This run uses the IHP SG13G2 PDK with a modified .lib file. The gates' delay, capacitance and power values were changed, so the results differ from those of the original IHP SG13G2. The other PDK files (.lef, .gds, wire RC) are unchanged.

===== config.mk =====
export PLATFORM = ihp-sg13g2
export DESIGN_NAME = hazard_sequencer
export DESIGN_NICKNAME = d
export VERILOG_FILES = /design/src/rtl/hazard_pkg.sv /design/src/rtl/load_use_detect.sv /design/src/rtl/hazard_sequencer.sv
export SDC_FILE = /design/constraint.sdc
export NUM_CORES = 1
export LEC_CHECK = 0
export BUFFER_PORTS_ARGS = -buffer_cell sg13g2_buf_2
export CAP_MARGIN = 15
export CORE_AREA = 18 18 81 84
export DETAILED_ROUTE_END_ITERATION = 12
export DIE_AREA = 0 0 99 102
export LIB_FILES = /design/modified/sg13g2_stdcell_typ_1p20V_25C.lib
export PLACE_DENSITY_LB_ADDON = 0.3
export SYNTH_ARGS = -nofsm -noshare
export SYNTH_HDL_FRONTEND = slang
export SYNTH_HIERARCHICAL = 1
export SYNTH_SLANG_ARGS = --single-unit

===== constraint.sdc =====
create_clock -name clk -period 1.35 [get_ports clk]
set_input_delay 0.135 -clock clk [delete_from_list [all_inputs] [get_ports clk]]
set_output_delay 0.135 -clock clk [all_outputs]
set_load 0.02 [all_outputs]

===== src/rtl/hazard_pkg.sv =====
// Shared definitions for the pipeline hazard sequencer: FSM state encoding,
// MIPS opcode constants and the hard-wired zero register index.
package hazard_pkg;

    typedef enum logic [1:0] {
        RUN      = 2'd0,
        FLUSH    = 2'd1,
        MEM_WAIT = 2'd2
    } hz_state_t;

    localparam logic [5:0] OP_R   = 6'd0;
    localparam logic [5:0] OP_LW  = 6'd35;
    localparam logic [5:0] OP_SW  = 6'd43;
    localparam logic [5:0] OP_BEQ = 6'd4;

    localparam logic [4:0] REG_ZERO = 5'd0;

    localparam int FLUSH_CNT_W = 3;

endpackage


===== src/rtl/load_use_detect.sv =====
// Load-use comparator: flags an instruction in ID that reads the destination
// of a load currently in EX. Register $0 never produces a hazard.
module load_use_detect
    import hazard_pkg::*;
(
    input  logic       ex_mem_read,
    input  logic [4:0] ex_rt,
    input  logic [4:0] id_rs,
    input  logic [4:0] id_rt,
    input  logic       id_uses_rt,
    output logic       luh
);

    logic rs_match;
    logic rt_match;

    // Source-operand match against the load destination.
    always_comb begin
        rs_match = (ex_rt == id_rs);
        rt_match = id_uses_rt && (ex_rt == id_rt);
        luh      = ex_mem_read && (ex_rt != REG_ZERO) && (rs_match || rt_match);
    end

endmodule


===== src/rtl/hazard_sequencer.sv =====
// Pipeline hazard sequencer for the 5-stage MIPS core.
// Drives PC / IF/ID enables, IF/ID flush, decoder control-zeroing and the
// back-end freeze for load-use stalls, taken-branch flushes and dmem waits.
// Optional statistics counters are built when HAZARD_STATS_EN is defined.
//
// state    | meaning
// ---------+-----------------------------------------------------------
// RUN      | normal flow; branch and load-use hazards handled here
// FLUSH    | remaining wrong-path slots being flushed after a branch
// MEM_WAIT | data memory stalled; ret_state/cnt hold the work to resume
module hazard_sequencer
    import hazard_pkg::*;
#(
    parameter int BRANCH_PENALTY = 1,
    parameter int CNT_W          = 16
) (
    input  logic             clk,
    input  logic             rst,
    input  logic [4:0]       id_rs,
    input  logic [4:0]       id_rt,
    input  logic             id_uses_rt,
    input  logic             ex_mem_read,
    input  logic [4:0]       ex_rt,
    input  logic             branch_taken,
    input  logic             dmem_req,
    input  logic             dmem_ready,
    output logic             pc_write,
    output logic             ifid_write,
    output logic             ctrl_zero,
    output logic             ifid_flush,
    output logic             pipe_freeze
`ifdef HAZARD_STATS_EN
    ,
    output logic [CNT_W-1:0] stall_cnt,
    output logic [CNT_W-1:0] flush_cnt
`endif
);

    localparam logic [FLUSH_CNT_W-1:0] FLUSH_LOAD = FLUSH_CNT_W'(BRANCH_PENALTY - 1);

    hz_state_t               state, state_nxt;
    hz_state_t               ret_state, ret_state_nxt;
    hz_state_t               eff_state;
    logic [FLUSH_CNT_W-1:0]  cnt, cnt_nxt;
    logic                    luh;
    logic                    mem_wait;
    logic                    ld_stall;

    load_use_detect u_load_use_detect (
        .ex_mem_read (ex_mem_read),
        .ex_rt       (ex_rt),
        .id_rs       (id_rs),
        .id_rt       (id_rt),
        .id_uses_rt  (id_uses_rt),
        .luh         (luh)
    );

    // State, resume state and flush countdown registers.
    always_ff @(posedge clk or posedge rst) begin
        if (rst) begin
            state     <= RUN;
            ret_state <= RUN;
            cnt       <= '0;
        end else begin
            state     <= state_nxt;
            ret_state <= ret_state_nxt;
            cnt       <= cnt_nxt;
        end
    end

    // Next-state and Mealy outputs. The cycle in which a memory wait
    // completes behaves as a cycle of the saved state, so a paused flush
    // continues and a branch held in EX is taken in the first unfrozen cycle.
    always_comb begin
        pc_write      = 1'b1;
        ifid_write    = 1'b1;
        ctrl_zero     = 1'b0;
        ifid_flush    = 1'b0;
        pipe_freeze   = 1'b0;
        ld_stall      = 1'b0;
        mem_wait      = dmem_req && !dmem_ready;
        eff_state     = (state == MEM_WAIT) ? ret_state : state;
        state_nxt     = eff_state;
        ret_state_nxt = ret_state;
        cnt_nxt       = cnt;

        if (mem_wait) begin
            // Highest priority: freeze everything, leave cnt untouched so a
            // flush in progress resumes where it stopped. branch_taken is
            // not looked at here, which is its qualification by freeze.
            pipe_freeze = 1'b1;
            pc_write    = 1'b0;
            ifid_write  = 1'b0;
            state_nxt   = MEM_WAIT;
            if (state != MEM_WAIT) begin
                ret_state_nxt = state;
            end
        end else begin
            case (eff_state)
                RUN: begin
                    if (branch_taken) begin
                        // ID holds a wrong-path instruction, so any load-use
                        // match this cycle is irrelevant.
                        ifid_flush = 1'b1;
                        ctrl_zero  = 1'b1;
                        if (BRANCH_PENALTY > 1) begin
                            state_nxt = FLUSH;
                            cnt_nxt   = FLUSH_LOAD;
                        end
                    end else if (luh) begin
                        pc_write   = 1'b0;
                        ifid_write = 1'b0;
                        ctrl_zero  = 1'b1;
                        ld_stall   = 1'b1;
                    end
                end
                FLUSH: begin
                    ifid_flush = 1'b1;
                    ctrl_zero  = 1'b1;
                    if (cnt <= FLUSH_CNT_W'(1)) begin
                        state_nxt = RUN;
                        cnt_nxt   = '0;
                    end else begin
                        cnt_nxt = cnt - FLUSH_CNT_W'(1);
                    end
                end
                default: begin
                    state_nxt = RUN;
                    cnt_nxt   = '0;
                end
            endcase
        end

        // While reset is held the front end is stopped and a bubble is forced.
        if (rst) begin
            pc_write    = 1'b0;
            ifid_write  = 1'b0;
            ctrl_zero   = 1'b1;
            ifid_flush  = 1'b0;
            pipe_freeze = 1'b0;
            ld_stall    = 1'b0;
        end
    end

`ifdef HAZARD_STATS_EN
    // Saturating stall and flush statistics.
    always_ff @(posedge clk or posedge rst) begin
        if (rst) begin
            stall_cnt <= '0;
            flush_cnt <= '0;
        end else begin
            if ((ld_stall || pipe_freeze) && (stall_cnt != '1)) begin
                stall_cnt <= stall_cnt + CNT_W'(1);
            end
            if (ifid_flush && (flush_cnt != '1)) begin
                flush_cnt <= flush_cnt + CNT_W'(1);
            end
        end
    end
`endif

endmodule


===== ihp-sg13g2_excerpts/config.mk =====
# Excerpt of ihp-sg13g2/config.mk
# The design's config.mk overrides what is set with ?=.
export DONT_USE_CELLS += \
sg13g2_lgcp_1 \
sg13g2_sighold \
sg13g2_slgcp_1 \
sg13g2_dfrbp_2
export MIN_ROUTING_LAYER    ?= Metal2
export MAX_ROUTING_LAYER    ?= Metal5

===== ihp-sg13g2_excerpts/tech.lef =====
# Excerpt of ihp-sg13g2/lef/sg13g2_tech.lef
LAYER Metal1
  TYPE ROUTING ;
  DIRECTION HORIZONTAL ;
  PITCH 0.42 ;
  WIDTH 0.16 ;
END Metal1
LAYER Metal2
  TYPE ROUTING ;
  DIRECTION VERTICAL ;
  PITCH 0.48 ;
  WIDTH 0.20 ;
END Metal2
LAYER Metal3
  TYPE ROUTING ;
  DIRECTION HORIZONTAL ;
  PITCH 0.42 ;
  WIDTH 0.20 ;
END Metal3
LAYER Metal4
  TYPE ROUTING ;
  DIRECTION VERTICAL ;
  PITCH 0.48 ;
  WIDTH 0.20 ;
END Metal4
LAYER Metal5
  TYPE ROUTING ;
  DIRECTION HORIZONTAL ;
  PITCH 0.42 ;
  WIDTH 0.20 ;
END Metal5
# Excerpt of ihp-sg13g2/lef/sg13g2_stdcell.lef
SITE CoreSite
  CLASS CORE ;
  SIZE 0.48 BY 3.78 ;
END CoreSite

===== ihp-sg13g2_excerpts/setRC.tcl =====
# Excerpt of ihp-sg13g2/setRC.tcl
# kohm/um and pF/um, for estimates until the routed wires are extracted.
set_layer_rc -layer Metal2 -resistance 2.53519E-03 -capacitance 1.69121E-04
set_layer_rc -layer Metal3 -resistance 1.54329E-03 -capacitance 1.82832E-04
set_layer_rc -layer Metal4 -resistance 6.31424E-04 -capacitance 1.66454E-04
set_layer_rc -layer Metal5 -resistance 6.84051E-04 -capacitance 8.57431E-05
set_wire_rc -signal -resistance 2.07259E-03 -capacitance 1.73072E-04
set_wire_rc -clock -resistance 2.48603E-03 -capacitance 1.44812E-04

===== ihp-sg13g2_excerpts/modified/cells.lib =====
/* modified .lib (not the original values) */
/* An excerpt, not the whole library; the values are the modified ones that the flow read. Cells:
   for some kinds of gate, the type with the most instances after synthesis (run 1). It also covers
   part of the worst setup path after synthesis (run 1). Delay tables are given for some arcs of
   that path, cut to the rows and columns near its slews and loads. Where several tables fit an
   arc's edges, the slowest sets its delay; tables that set no delay on this path are left out. The
   other tables are samples, cut to their first index points. Other cells, attributes and tables are
   omitted. */
/* /design/modified/sg13g2_stdcell_typ_1p20V_25C.lib (modified) */
library (sg13g2_stdcell_typ_1p20V_25C) {
  delay_model : table_lookup;
  capacitive_load_unit (1,pf);
  leakage_power_unit : "1pW";
  time_unit : "1ns";
  voltage_unit : "1V";
  input_threshold_pct_fall : 50;
  input_threshold_pct_rise : 50;
  nom_voltage : 1.2;
  output_threshold_pct_fall : 50;
  output_threshold_pct_rise : 50;
  slew_lower_threshold_pct_fall : 20;
  slew_lower_threshold_pct_rise : 20;
  slew_upper_threshold_pct_fall : 80;
  slew_upper_threshold_pct_rise : 80;
  power_lut_template (POWER_7x7ds1) {
    variable_1 : input_transition_time;
    variable_2 : total_output_net_capacitance;
  }
  lu_table_template (TIMING_DELAY_7x7ds1) {
    variable_1 : input_net_transition;
    variable_2 : total_output_net_capacitance;
  }
  power_lut_template (passive_POWER_7x1ds1) {
    variable_1 : input_transition_time;
  }
  cell (sg13g2_a21oi_1) {
    area : 9.072;
    cell_leakage_power : 65.2519;
    pin (Y) {
      direction : "output";
      function : "!((A1*A2)+B1)";
      timing () {
        related_pin : "A2";
        timing_sense : negative_unate;
        timing_type : combinational;
        cell_fall (TIMING_DELAY_7x7ds1) {
          index_1 ("0.0186, 0.0966");
          index_2 ("0.001, 0.0234");
          values ( \
            "0.0520344, 0.164509", \
            "0.086305, 0.208944" \
          );
        }
      }
    }
    pin (A1) {
      direction : "input";
      capacitance : 0.00322489;
    }
    pin (A2) {
      direction : "input";
      capacitance : 0.00326295;
    }
    pin (B1) {
      direction : "input";
      capacitance : 0.00307977;
    }
  }
  cell (sg13g2_and3_1) {
    area : 12.7008;
    cell_leakage_power : 161.328;
    pin (X) {
      direction : "output";
      function : "(A*B*C)";
      timing () {
        related_pin : "A";
        timing_sense : positive_unate;
        timing_type : combinational;
        cell_fall (TIMING_DELAY_7x7ds1) {
          index_1 ("0.0186, 0.0966");
          index_2 ("0.001, 0.0234");
          values ( \
            "0.063951, 0.124402", \
            "0.100749, 0.16276" \
          );
        }
      }
    }
    pin (A) {
      direction : "input";
      capacitance : 0.00215536;
    }
    pin (B) {
      direction : "input";
      capacitance : 0.00213725;
    }
    pin (C) {
      direction : "input";
      capacitance : 0.00214411;
    }
  }
  cell (sg13g2_buf_1) {
    area : 7.2576;
    cell_leakage_power : 101.492;
    pin (X) {
      direction : "output";
      function : "A";
      timing () {
        related_pin : "A";
        timing_sense : positive_unate;
        timing_type : combinational;
        cell_rise (TIMING_DELAY_7x7ds1) {
          index_1 ("0.3294, 0.6408");
          index_2 ("0.001, 0.0234");
          values ( \
            "0.186071, 0.283786", \
            "0.240878, 0.348611" \
          );
        }
      }
    }
    pin (A) {
      direction : "input";
      capacitance : 0.00221812;
    }
  }
  cell (sg13g2_dfrbpq_1) {
    area : 48.9888;
    cell_leakage_power : 500.306;
    pin (Q) {
      direction : "output";
      function : "IQ";
      timing () {
        related_pin : "CLK";
        timing_sense : non_unate;
        timing_type : rising_edge;
        cell_rise (TIMING_DELAY_7x7ds1) {
          index_1 ("0.0186, 0.0966, 0.174");
          index_2 ("0.001, 0.0234");
          values ( \
            "0.181322, 0.257005", \
            "0.224904, 0.301254", \
            "0.25468, 0.33089" \
          );
        }
      }
    }
    pin (CLK) {
      direction : "input";
      capacitance : 0.00362828;
      internal_power () {
        rise_power (passive_POWER_7x1ds1) {
          index_1 ("0.0186, 0.0966, 0.174");
          values ( \
            "0.00784323, 0.00756895, 0.0075877" \
          );
        }
      }
    }
    pin (D) {
      direction : "input";
      capacitance : 0.0018597;
    }
    pin (RESET_B) {
      direction : "input";
      capacitance : 0.00666352;
    }
    ff (IQ,IQN) {
      clear : "RESET_B'";
      clocked_on : "CLK";
      next_state : "D";
    }
  }
  cell (sg13g2_inv_1) {
    area : 5.4432;
    cell_leakage_power : 50.4026;
    pin (Y) {
      direction : "output";
      function : "!(A)";
      timing () {
        related_pin : "A";
        timing_sense : negative_unate;
        timing_type : combinational;
        cell_rise (TIMING_DELAY_7x7ds1) {
          index_1 ("0.0186, 0.0966");
          index_2 ("0.001, 0.0234");
          values ( \
            "0.0271454, 0.112064", \
            "0.0525801, 0.16814" \
          );
        }
      }
    }
    pin (A) {
      direction : "input";
      capacitance : 0.00275275;
    }
  }
  cell (sg13g2_mux2_1) {
    area : 18.144;
    cell_leakage_power : 189.681;
    pin (X) {
      direction : "output";
      function : "(!S*A0)+(S*A1)";
      timing () {
        related_pin : "A0";
        timing_sense : positive_unate;
        timing_type : combinational;
        cell_rise (TIMING_DELAY_7x7ds1) {
          index_1 ("0.0186, 0.0966");
          index_2 ("0.001, 0.0234");
          values ( \
            "0.0878716, 0.166418", \
            "0.127371, 0.206288" \
          );
        }
      }
    }
    pin (A0) {
      direction : "input";
      capacitance : 0.00350349;
    }
    pin (A1) {
      direction : "input";
      capacitance : 0.00363461;
    }
    pin (S) {
      direction : "input";
      capacitance : 0.00636339;
    }
  }
  cell (sg13g2_nand2_1) {
    area : 7.2576;
    cell_leakage_power : 52.8096;
    pin (Y) {
      direction : "output";
      function : "!(A*B)";
    }
    pin (A) {
      direction : "input";
      capacitance : 0.00297251;
    }
    pin (B) {
      direction : "input";
      capacitance : 0.00306746;
    }
  }
  cell (sg13g2_nand3_1) {
    area : 9.072;
    pin (Y) {
      direction : "output";
      function : "!(A*B*C)";
      timing () {
        related_pin : "B";
        timing_sense : negative_unate;
        timing_type : combinational;
        cell_rise (TIMING_DELAY_7x7ds1) {
          index_1 ("0.0186, 0.0966");
          index_2 ("0.001, 0.0234");
          values ( \
            "0.0342632, 0.107991", \
            "0.0661745, 0.158251" \
          );
        }
      }
    }
    pin (A) {
      direction : "input";
      capacitance : 0.00296616;
    }
    pin (B) {
      direction : "input";
      capacitance : 0.00309977;
    }
    pin (C) {
      direction : "input";
      capacitance : 0.00306855;
    }
  }
  cell (sg13g2_nor3_1) {
    area : 9.072;
    cell_leakage_power : 94.1333;
    pin (Y) {
      direction : "output";
      function : "!(A+B+C)";
      timing () {
        related_pin : "C";
        timing_sense : negative_unate;
        timing_type : combinational;
        cell_rise (TIMING_DELAY_7x7ds1) {
          index_1 ("0.0186, 0.0966");
          index_2 ("0.001, 0.0234, 0.039");
          values ( \
            "0.0972969, 0.452948, 0.694755", \
            "0.141473, 0.505016, 0.747772" \
          );
        }
      }
    }
    pin (A) {
      direction : "input";
      capacitance : 0.00255933;
    }
    pin (B) {
      direction : "input";
      capacitance : 0.00256892;
    }
    pin (C) {
      direction : "input";
      capacitance : 0.00246395;
    }
  }
  cell (sg13g2_o21ai_1) {
    area : 9.072;
    cell_leakage_power : 79.7832;
    pin (Y) {
      direction : "output";
      function : "!((A1+A2)*B1)";
      timing () {
        related_pin : "A1";
        timing_sense : negative_unate;
        timing_type : combinational;
        cell_rise (TIMING_DELAY_7x7ds1) {
          index_1 ("0.0186, 0.0966");
          index_2 ("0.001, 0.0234");
          values ( \
            "0.0909044, 0.304133", \
            "0.129674, 0.348204" \
          );
        }
      }
      internal_power () {
        related_pin : "B1";
        rise_power (POWER_7x7ds1) {
          index_1 ("0.0186, 0.0966");
          index_2 ("0.001, 0.0234, 0.039");
          values ( \
            "0.00103568, 0.00134975, 0.00134509", \
            "0.000941892, 0.00120541, 0.00122924" \
          );
        }
      }
    }
    pin (A1) {
      direction : "input";
      capacitance : 0.00300068;
    }
    pin (A2) {
      direction : "input";
      capacitance : 0.00297313;
    }
    pin (B1) {
      direction : "input";
      capacitance : 0.00285657;
    }
  }
  cell (sg13g2_or2_1) {
    area : 9.072;
    cell_leakage_power : 89.6181;
    pin (X) {
      direction : "output";
      function : "(A+B)";
      timing () {
        related_pin : "A";
        timing_sense : positive_unate;
        timing_type : combinational;
        cell_rise (TIMING_DELAY_7x7ds1) {
          index_1 ("0.0186, 0.0966");
          index_2 ("0.001, 0.0234, 0.039");
          values ( \
            "0.0620034, 0.134575, 0.182351", \
            "0.102883, 0.176031, 0.223865" \
          );
        }
      }
    }
    pin (A) {
      direction : "input";
      capacitance : 0.00224656;
    }
    pin (B) {
      direction : "input";
      capacitance : 0.00209038;
    }
  }
  cell (sg13g2_xor2_1) {
    area : 14.5152;
    cell_leakage_power : 149.702;
    pin (X) {
      direction : "output";
      function : "(A^B)";
      timing () {
        related_pin : "B";
        timing_sense : positive_unate;
        timing_type : combinational;
        when : "!A";
        cell_rise (TIMING_DELAY_7x7ds1) {
          index_1 ("0.0186, 0.0966");
          index_2 ("0.001, 0.0234");
          values ( \
            "0.124266, 0.337556", \
            "0.176252, 0.393148" \
          );
        }
      }
      internal_power () {
        related_pin : "B";
        rise_power (POWER_7x7ds1) {
          index_1 ("0.0186, 0.0966");
          index_2 ("0.001, 0.0234, 0.039");
          values ( \
            "0.00415607, 0.00391118, 0.00378458", \
            "0.00374849, 0.00371602, 0.00363422" \
          );
        }
      }
    }
    pin (A) {
      direction : "input";
      capacitance : 0.00551546;
    }
    pin (B) {
      direction : "input";
      capacitance : 0.00493019;
    }
  }
}

The following results are with the modified .lib, not the original.
==> After elaboration in Yosys (flattened, before gate mapping) <==
Cells that the tools add are included.
{ "word_totals": {"regBits": 7, "in_bits": 22, "out_inout_bits": 5, "wordCells": 44} }
{ "classes": {"n_addsub": 1, "n_lt_le_gt_ge": 1, "n_eq_ne": 5, "n_mux": 22, "bitwise": 2, "reduce_logical": 10} }
{ "op_table": {"columns": ["cell", "count"], "rows": [
  ["$mux W1", 14],
  ["$eq A5 B5 Y1", 2],
  ["$mux W2", 3],
  ["$pmux W3 S2", 1],
  ["$reduce_bool A5 Y1", 1],
  ["$logic_and A1 B1 Y1", 4],
  ["$pmux W1 S2", 2],
  ["$pmux W2 S2", 1],
  ["$reduce_and A2 Y1", 2],
  ["$le A3 B1 Y1 const B", 1],
  ["$mux W3", 1],
  ["$sub A3 B1 Y3 const B", 1],
  ["$eq A2 B1 Y1 const B", 1],
  ["$eq A2 B2 Y1 const B", 1],
  ["$logic_not A2 Y1", 1],
  ["$ne A2 B2 Y1 const B", 1],
  ["$not A1 Y1", 2],
  ["$logic_not A1 Y1", 1],
  ["$logic_or A1 B1 Y1", 1]
]} }

==> Logic depth before layout (Yosys ltp) <==
Gate-level depths: netlist (run 1).
{ "logic_depth": {"word_depth": 9, "mapped_depth": 7, "ltp_nobuf": 6} }

==> Cells and area by module <==
Netlist (run 1), hierarchy kept.
{ "by_module_without_submodules": {"columns": ["mod", "n_inst", "cells_each", "area_per_inst_um2", "seq_area_each_um2"], "rows": [
  ["hazard_sequencer", 1, 47, 687.6, 342.9],
  ["load_use_detect", 1, 17, 226.8, 0.0]
]} }

==> Worst setup path before layout (run 1) <==
OpenSTA, ideal clock, no wires.
{ "synth_timing": {"kind": "input to output", "from": "in id_rt[4]", "to": "out pc_write", "arrival_time_ns": 1.396, "required_time_ns": 1.215, "path_slack_ns": -0.181, "stages": 7, "path_buffers": 1, "cell_sequence": "xor2_1 > nor4_2 > nand3_1 > a21oi_1 > and3_1 > nor3_1 > buf_1"} }
{ "synth_between": {"elab_chain_len": 9} }
{ "synth_lines": {"columns": ["element", "line", "rtl"], "rows": [
  ["start: declaration", "hazard_sequencer.sv:20", "input logic [4:0] id_rt,"],
  ["$eq A5 B5 Y1", "load_use_detect.sv:20", "rt_match = id_uses_rt && (ex_rt == id_rt);"],
  ["$logic_and A1 B1 Y1", "load_use_detect.sv:20", null],
  ["$logic_or A1 B1 Y1", "load_use_detect.sv:21", "luh = ex_mem_read && (ex_rt != REG_ZERO) && (rs_match || rt_match);"],
  ["$logic_and A1 B1 Y1", "load_use_detect.sv:21", null],
  ["named net luh", "hazard_sequencer.sv:45", "logic luh;"],
  ["$mux W1 (5 in a row)", null, null],
  ["end: declaration", "hazard_sequencer.sv:27", "output logic pc_write,"]
]} }
The timed path passes the listed nets, and every way through them passes these cells.

==> Final worst setup path (run 1) <==
{ "layout_timing": {"from": "in id_rt[3]", "to": "out ctrl_zero"} }
{ "layout_between": {"elab_chain_len": 9} }
{ "layout_lines": {"columns": ["element", "line", "rtl"], "rows": [
  ["$eq A5 B5 Y1", "load_use_detect.sv:20", null],
  ["$logic_and A1 B1 Y1", "load_use_detect.sv:20", null],
  ["$logic_or A1 B1 Y1", "load_use_detect.sv:21", null],
  ["$logic_and A1 B1 Y1", "load_use_detect.sv:21", null],
  ["named net luh", "hazard_sequencer.sv:45", null],
  ["$mux W1", "hazard_sequencer.sv:110", "end else if (luh) begin"],
  ["$mux W1", "hazard_sequencer.sv:101", "if (branch_taken) begin"],
  ["$pmux W1 S2", "hazard_sequencer.sv:99", "case (eff_state)"],
  ["$mux W1", "hazard_sequencer.sv:87", "if (mem_wait) begin"],
  ["$mux W1", "hazard_sequencer.sv:135", "if (rst) begin"],
  ["end: declaration", "hazard_sequencer.sv:29", "output logic ctrl_zero,"]
]} }
The timed path passes the listed nets, and every way through them passes these cells.

==> The excerpt's cells in the synthesized netlist (run 1) <==
{ "synth_cell_usage": {"columns": ["cell", "count", "total_area_um2"], "rows": [
  ["dfrbpq_1", 7, 342.9],
  ["xor2_1", 7, 101.6],
  ["o21ai_1", 7, 63.5],
  ["inv_1", 7, 38.1],
  ["nand2_1", 5, 36.3],
  ["a21oi_1", 3, 27.2],
  ["nor3_1", 3, 27.2],
  ["nand3_1", 2, 18.1],
  ["or2_1", 2, 18.1],
  ["mux2_1", 1, 18.1],
  ["and3_1", 1, 12.7],
  ["buf_1", 1, 7.3],
  ["other types (13)", 18, 203.2],
  ["all cells", 64, 914.4]
]} }

==> Worst setup path after synthesis (run 1), arc by arc <==
OpenSTA, ideal clock, no wires.
{ "synth_path_start": {"kind": "input to output", "port_arrival_ns": 0.1350} }
{ "synth_path_arcs": {"columns": ["cell", "arc", "edge_in_out", "input_transition_ns", "fanout", "output_load_pF", "cell_delay_ns", "out_arrival_ns"], "rows": [
  ["xor2_1", "B->X", "rise->rise", 0.0000, 1, 0.0048, 0.1483, 0.2833],
  ["nor4_2", "A->Y", "rise->fall", 0.1130, 1, 0.0030, 0.1221, 0.4054],
  ["nand3_1", "B->Y", "fall->rise", 0.0765, 1, 0.0033, 0.0670, 0.4724],
  ["a21oi_1", "A2->Y", "rise->fall", 0.0492, 2, 0.0046, 0.0841, 0.5565],
  ["and3_1", "A->X", "fall->fall", 0.0618, 1, 0.0024, 0.0882, 0.6446],
  ["nor3_1", "C->Y", "fall->rise", 0.0235, 2, 0.0222, 0.4379, 1.0825],
  ["buf_1", "A->X", "rise->rise", 0.5484, 1, 0.0200, 0.3135, 1.3960]
]} }
{ "synth_path_end": {"arrival_time_ns": 1.3960, "required_time_ns": 1.2150, "path_slack_ns": -0.1810} }

The following results are with the modified .lib, not the original.
==> results of run 1 <==
-- what timing repair did --
item / in CTS / in global routing
setup buffers: 0 / 2
pin swaps: 8 / 3
endpoints found under the hold margin: 0 / 0
setup endpoints to repair: 4 / 4
cloned: 0 / 0
gates resized for setup: 8 / 5
-- Yosys cell counts, types with 2 or more instances --
master    instances  share of area, %
nor2_1            3               2.4
a21oi_1           3               3.0
xnor2_1           3               4.8
or2_1             2               2.0
o21ai_1           7               6.9
nand3_1           2               2.0
nor3_1            3               3.0
dfrbpq_1          7                38
nand2b_1          2               2.0
xor2_1            7                11
inv_1             7               4.2
nand2_1           5               4.0
-- stage by stage --
stage	worst slack (ns)	setup TNS, ns	total power [mW]	instances
2_1_floorplan	0.01092	0	0.2395	64
3_3_place_gp	-0.1882	-0.4884	0.2705	94
3_5_place_dp	-0.2273	-0.5503	0.2710	94
4_1_cts	-0.1616	-0.3956	0.3763	98
5_1_grt	-0.2773	-0.7664	0.4023	100
6_report	-0.1815	-0.4706	0.3769	100
-- worst reg2reg max path: cells and delay by family (launching register included) --
family / cells / stage delay [ns]
simple gates: 2 / 0.43
flops: 1 / 0.25
mux: 1 / 0.14
compound gates: 1 / 0.20
-- power by group --
group	switching, mW	internal, mW
Clock	0.0562	0.0422
Combinational	0.0410	0.0328
Sequential	0.00272	0.202
-- metal layers --
layer	vias up	part of all wire, %	wire length (um)
Metal1	290	-	-
Metal2	209	64	1468
Metal3	0	36	830
Metal4	0	0	0
Metal5	-	0	0
-- state kept, by name, indices dropped and copies added (netlist names) --
signal / count
cnt: 3
ret_state: 2
state: 2
-- area by class of cell --
| type | instances | area, um^2 | share of cell area (%) |
|---|---|---|---|
| multi-input combinational | 48 | 553.4 | 40.56 |
| timing repair buffer | 33 | 373.8 | 27.39 |
| sequential | 7 | 348.4 | 25.53 |
| inverter | 8 | 47.17 | 3.457 |
| clock buffer | 4 | 41.73 | 3.059 |
-- how the worst max path moves through the flow --
stage	start	to	slack (ns)	depth (start not counted)
2_1_floorplan	ex_rt[4]	pc_write	0.01	7
3_3_place_gp	ex_rt[2]	ctrl_zero	-0.19	8
3_5_place_dp	ex_rt[2]	ctrl_zero	-0.23	8
4_1_cts	id_rt[4]	ctrl_zero	-0.16	8
5_1_grt	id_rt[4]	ctrl_zero	-0.28	8
6_report	id_rt[3]	ctrl_zero	-0.18	8
-- cells by family after synthesis --
group | share of synthesized area [%]
simple gates | 26.39
compound gates | 12.50
xor+xnor | 15.87
buf+inv | 5.754
flops | 37.50
mux | 1.984
-- cell usage in the layout, fill, tap and decap left out, types with 2 or more instances in the layout --
master	instances
buf_1	6
nor4_2	2
or2_1	2
dfrbpq_2	3
buf_2	25
buf_4	2
nand3_1	2
xor2_1	7
a21oi_1	2
nand2_1	4
buf_8	3
nand2_2	2
inv_2	2
o21ai_1	7
nor3_2	2
dfrbpq_1	4
xnor2_1	3
nand2b_1	2
inv_1	6
nor2_1	3
==> summary.md, run 1 <==
| Metric | Value |
|---|---|
| Post-DP Area | `1194 um^2` |
| Final period util | `113.4%` |
| Core Region | `4010 um^2` |
| Max frequency | `653.0 MHz` |
| Worst R2R Path Depth | `4` |
| Post-synthesis register bit count | `7` |
| Violated checks | `setup timing` |
| Worst path slowest cell | `nor4_2` |
| Cell area power density | `276.2 nW/um^2` |
| Worst Hold Depth | `3` |
| Flop2flop setup slack | `0.19 ns` |
| Critical Path Start Type | `input port` |
| RR Endpoint | `cnt[0]` |
| Max clock buf depth | `2` |
| Placement row count | `17` |
| Synth Net Count | `86` |
| Peak supply drop | `0.001726 V` |
| Hold Slack | `0.2247 ns` |
| Vias in the first global route | `565` |
| H-tree levels | `1` |
| Antenna viol nets, final | `0` |
| Fin worst setup slack | `-0.1815 ns` |
| Final #Nets | `123` |
| Max-fanout violation count | `0` |
| Routability cong. | `0.4705` |
| Hold Path Class | `in -> reg` |
| Critical path's top delay family | `simple AND/OR/NAND/NOR gates` |
| Die Ht | `102 um` |
| 1st-iter DRT viols | `31` |
| Max-cap viol count | `0` |
| Max FO, Critical Path | `2` |
| Ant diodes | `0` |
| Metal3 usage | `4.719%` |
| Worst reg2reg path startpoint | `state[0]` |
| Final WL | `2298 um` |
| Crit-path cells | `buf_8 > xor2_1 > nor4_2 > nand3_1 > a21oi_2 > nor2b_1 > o21ai_1 > buf_2` |
| Worst path max stage delay | `0.30 ns` |
| Initial antenna violation count | `0` |
| I/O pin count | `27` |
| CP arrival | `1.40 ns` |
| IO buf count | `26` |
| CTS Root Cell | `buf_2` |
| Die width | `99 um` |
| Metal4 usage | `0%` |
| Main synth FF type | `dfrbpq_1` |
| Clk sinks | `7` |
| Worst endpoint required time | `1.22 ns` |
| Area growth syn-to-layout | `49.21%` |
| Synth warn | `4` |
| GRT Residual Overflow | `0` |
| Worst min-delay path startpoint | `dmem_req` |
| Hold-fix buffers, CTS | `0` |
| Core Util, Final | `34.03%` |
| Largest net degree at the start of global routing | `9` |
| Fin. Hold Viols | `0` |
| GRT Metal2 Usage | `9.403%` |
| Slew HR | `86.01%` |
| Path type of the worst setup path | `in -> out` |
| First-pass GRT wire length | `3636 um` |
| Final min period | `1.531 ns` |
| Final setup viols | `3` |
| Initial Utilization | `22.81%` |
| CP Capture Type | `output pin` |
| Buffers & Inverters on Critical Path | `2` |
| # fillers | `272` |
| Number of buffers created by CTS | `3` |
| Worst Skew | `0.002239 ns` |
| Gr usage total | `3.411%` |
| Hold Path Sink | `state[1]` |
| RSZ-0062 raised after global routing | `yes` |
| Slew @ Worst Pin | `0.3507 ns` |
| Synthesized area | `914.5 um^2` |
| CTS tree | `built` |
| Via count | `499` |
| Pleak | `168.3 nW` |
| Tap cells | `0` |
| Clock Latency Late Sink | `0.23 ns` |
| Cell area after layout | `1364 um^2` |
| Vias/cell | `4.990` |
| Die area | `10100 um^2` |
| Global route hottest layer | `Metal2` |
| Share of layout cells above drive strength 1 | `44.00%` |
| Clock slew at reported path FFs | `0.07 ns` |
| DRC | `0` |
| Yosys cell types | `25` |
| Count of final max-slew check failures | `0` |
| Status | `complete, but fails checks` |
| Mean post-synth cell area | `14.29 um^2` |
| WL/cell | `22.98 um` |
| First drt pass iteration count | `3` |
| Dpl hpwl | `1777 um` |
| Mapped Cells | `64` |
| Sequential element share of the synthesized area | `37.50%` |
Note: power is estimated with default switching activity, not from simulation.
==> run 2: changes to the inputs <==
BUFFER_PORTS_ARGS = -buffer_cell sg13g2_buf_4   (was -buffer_cell sg13g2_buf_2)
The following results are with the modified .lib, not the original.
==> run 2 against run 1 <==
The flow still finishes with violations (setup timing). Power increased by 3.2%. Non-clock buffer count grew 5. Die area unchanged. Maximum frequency increased by 3.0%. Critical path type unchanged. Sequential cell count unchanged. Critical endpoint unchanged. Wire length grew 3.5%. Final cell count increased by 5.0%. Critical path depth unchanged. Register-to-register slack got worse by 0.12 ns. Utilization grew 4.9 points.
==> summary.md, run 2 (synthesized netlist as in run 1, its figures left out) <==
| Metric | Value |
|---|---|
| CP arrival | `1.35 ns (was 1.40 ns)` |
| Peak supply drop | `0.001295 V (was 0.001726 V)` |
| IO buf count | `26 (unchanged)` |
| Final #Nets | `128 (was 123)` |
| Routability cong. | `0.4698 (was 0.4705)` |
| Vias/cell | `5.305 (was 4.990)` |
| Antenna viol nets, final | `0 (unchanged)` |
| Worst Skew | `0.003479 ns (was 0.002239 ns)` |
| Max frequency | `672.6 MHz (was 653.0 MHz)` |
| Clock slew at reported path FFs | `0.07 ns (about the same)` |
| H-tree levels | `1 (unchanged)` |
| Slew @ Worst Pin | `0.2222 ns (was 0.3507 ns)` |
| I/O pin count | `27 (unchanged)` |
| Worst Setup EP | `ctrl_zero (unchanged)` |
| Power, Total | `389.0 uW (was 376.9 uW)` |
| Cell area power density | `249.3 nW/um^2 (was 276.2 nW/um^2)` |
| Final min period | `1.487 ns (was 1.531 ns)` |
| Violated checks | `setup timing (unchanged)` |
| Tap cells | `0 (unchanged)` |
| Worst path depth | `8 (unchanged)` |
| Most frequent cells in the layout | `buf_4 (22), buf_1 (10), o21ai_1 (7), xor2_1 (7), inv_1 (6) (was buf_2 (25), o21ai_1 (7), xor2_1 (7))` |
| Worst min-delay path startpoint | `dmem_req (unchanged)` |
| Area growth syn-to-layout | `70.63% (was 49.21%)` |
| Fin worst setup slack | `-0.1367 ns (was -0.1815 ns)` |
| GRT Residual Overflow | `0 (unchanged)` |
| CP Capture Type | `output pin (unchanged)` |
| Critical Path Start Type | `input port (unchanged)` |
| First drt pass iteration count | `2 (was 3)` |
| Area occupied by multi-input gates | `553.4 um^2 (unchanged)` |
| CTS tree | `built (unchanged)` |
| Ant diodes | `0 (unchanged)` |
| Worst path slowest cell | `nor4_2 (unchanged)` |
| Pre-CTS setup slack | `-0.2070 ns (was -0.2273 ns)` |
| Max-cap viol count | `0 (unchanged)` |
| Hold Path Class | `in -> reg (unchanged)` |
| Max-fanout violation count | `0 (unchanged)` |
| Number of buffers created by CTS | `3 (unchanged)` |
| Buffers & Inverters on Critical Path | `2 (unchanged)` |
| Final period util | `110.1% (was 113.4%)` |
| Clk sinks | `7 (unchanged)` |
| Share of layout cells above drive strength 1 | `41.90% (was 44.00%)` |
| 1st-iter DRT viols | `35 (was 31)` |
| Core Region | `4010 um^2 (unchanged)` |
| Worst Setup SP | `id_rt[2] (was id_rt[3])` |
| Worst path max stage delay | `0.27 ns (was 0.30 ns)` |
| Max FO, Critical Path | `2 (unchanged)` |
| RSZ-0062 raised after global routing | `yes (unchanged)` |
| WL/cell | `22.66 um (was 22.98 um)` |
| Initial antenna violation count | `0 (unchanged)` |
| Leading registers by flop count | `cnt (3), ret_state (2), state (2) (unchanged)` |
| Flop2flop setup slack | `0.07 ns (was 0.19 ns)` |
| Top reg by flops | `cnt (unchanged)` |
| Final WL | `2379 um (was 2298 um)` |
| First-pass GRT wire length | `3801 um (was 3636 um)` |
| Hold-fix buffers, CTS | `0 (unchanged)` |
| Critical path's top delay family | `simple AND/OR/NAND/NOR gates (unchanged)` |
| Die area | `10100 um^2 (unchanged)` |
| Fin. Hold Viols | `0 (unchanged)` |
| RR Endpoint | `cnt[0] (unchanged)` |
| Gr usage total | `3.463% (was 3.411%)` |
| Crit-path cells | `buf_8 > xor2_1 > nor4_2 > nand3_1 > a21oi_2 > nor2b_1 > o21ai_1 > buf_4 (was buf_8 > xor2_1 > nor4_2 > nand3_1 > a21oi_2 > nor2b_1 > o21ai_1 > buf_2)` |
| Die width | `99 um (unchanged)` |
| Hold Slack | `0.3258 ns (was 0.2247 ns)` |
| Initial Utilization | `22.81% (unchanged)` |
| Vias in the first global route | `601 (was 565)` |
| Largest net degree at the start of global routing | `8 (was 9)` |
| Final setup viols | `3 (unchanged)` |
| Worst reg2reg path startpoint | `state[0] (unchanged)` |
| DRC | `0 (unchanged)` |
| Count of final max-slew check failures | `0 (unchanged)` |
| Path type of the worst setup path | `in -> out (unchanged)` |
| Clock Latency Late Sink | `0.22 ns (was 0.23 ns)` |
| # fillers | `267 (was 272)` |
| Die Ht | `102 um (unchanged)` |
| Pleak | `159.2 nW (was 168.3 nW)` |
| Commonest non-fill, non-tap cell in the layout | `buf_4 (was buf_2)` |
| Seq. cell area | `346.6 um^2 (was 348.4 um^2)` |
| Via count | `557 (was 499)` |
| CTS Root Cell | `buf_2 (unchanged)` |
| Max clock buf depth | `2 (unchanged)` |
| Dpl hpwl | `1842 um (was 1777 um)` |
| Placement row count | `17 (unchanged)` |
| Worst endpoint required time | `1.22 ns (about the same)` |
| Slew HR | `91.14% (was 86.01%)` |
| Max reg flops | `3 (unchanged)` |
| Status | `complete, but fails checks (unchanged)` |
| Worst R2R Path Depth | `5 (was 4)` |
## run 2: metrics by stage
stage          TNS (ns)  instance area [um^2]  utilization (%)  std cells
2_1_floorplan         0                 923.5                -         64
6_report        -0.2998                  1560            38.91        105
5_1_grt         -0.7177                  1560            38.91        105
3_5_place_dp    -0.4588                  1344            33.53         96
4_1_cts         -0.3420                  1497            37.33        101
3_3_place_gp    -0.4046                  1344            33.53         96
## run 2: area by class of cell
cell class	count	share of cell area, %
clock buffer	4	2.674
inverter	8	3.023
multi-input combinational	48	35.47
sequential	7	22.21
timing repair buffer	38	36.63
## run 2: how the worst min path moves through the flow
stage                   end  slack [ns]  depth (start not counted)
2_1_floorplan  ret_state[1]        0.33                          2
3_3_place_gp   ret_state[1]        0.36                          2
3_5_place_dp   ret_state[1]        0.37                          2
4_1_cts            state[1]        0.33                          4
5_1_grt            state[1]        0.37                          4
6_report           state[1]        0.33                          4
## run 2: worst register-to-register path, stage by stage (launching register included)
cell,delay [ns]
dfrbpq_2,0.25
or2_1,0.13
buf_1,0.11
o21ai_1,0.21
nor2b_2,0.30
mux2_1,0.14
## run 2: report_power, final
group | internal (mW) | switching, mW
logic | 0.0451 | 0.0410
registers | 0.201 | 0.00314
clock network | 0.0422 | 0.0560
total | 0.289 | 0.100
## run 2: timing repair
action / CTS / global route
resized for setup: 12 / 4
setup buffers: 1 / 4
endpoints found under the setup margin: 4 / 4
pin swaps: 8 / 3
## run 2: routing by layer
layer / routed length [um] / vias to the layer above / track usage, % / part of all wire, %
Metal5: 0 / - / 0 / 0
Metal4: 0 / 0 / 0 / 0
Metal3: 902 / 0 / 4.905 / 38
Metal2: 1476 / 260 / 9.403 / 62
Metal1: - / 297 / - / -
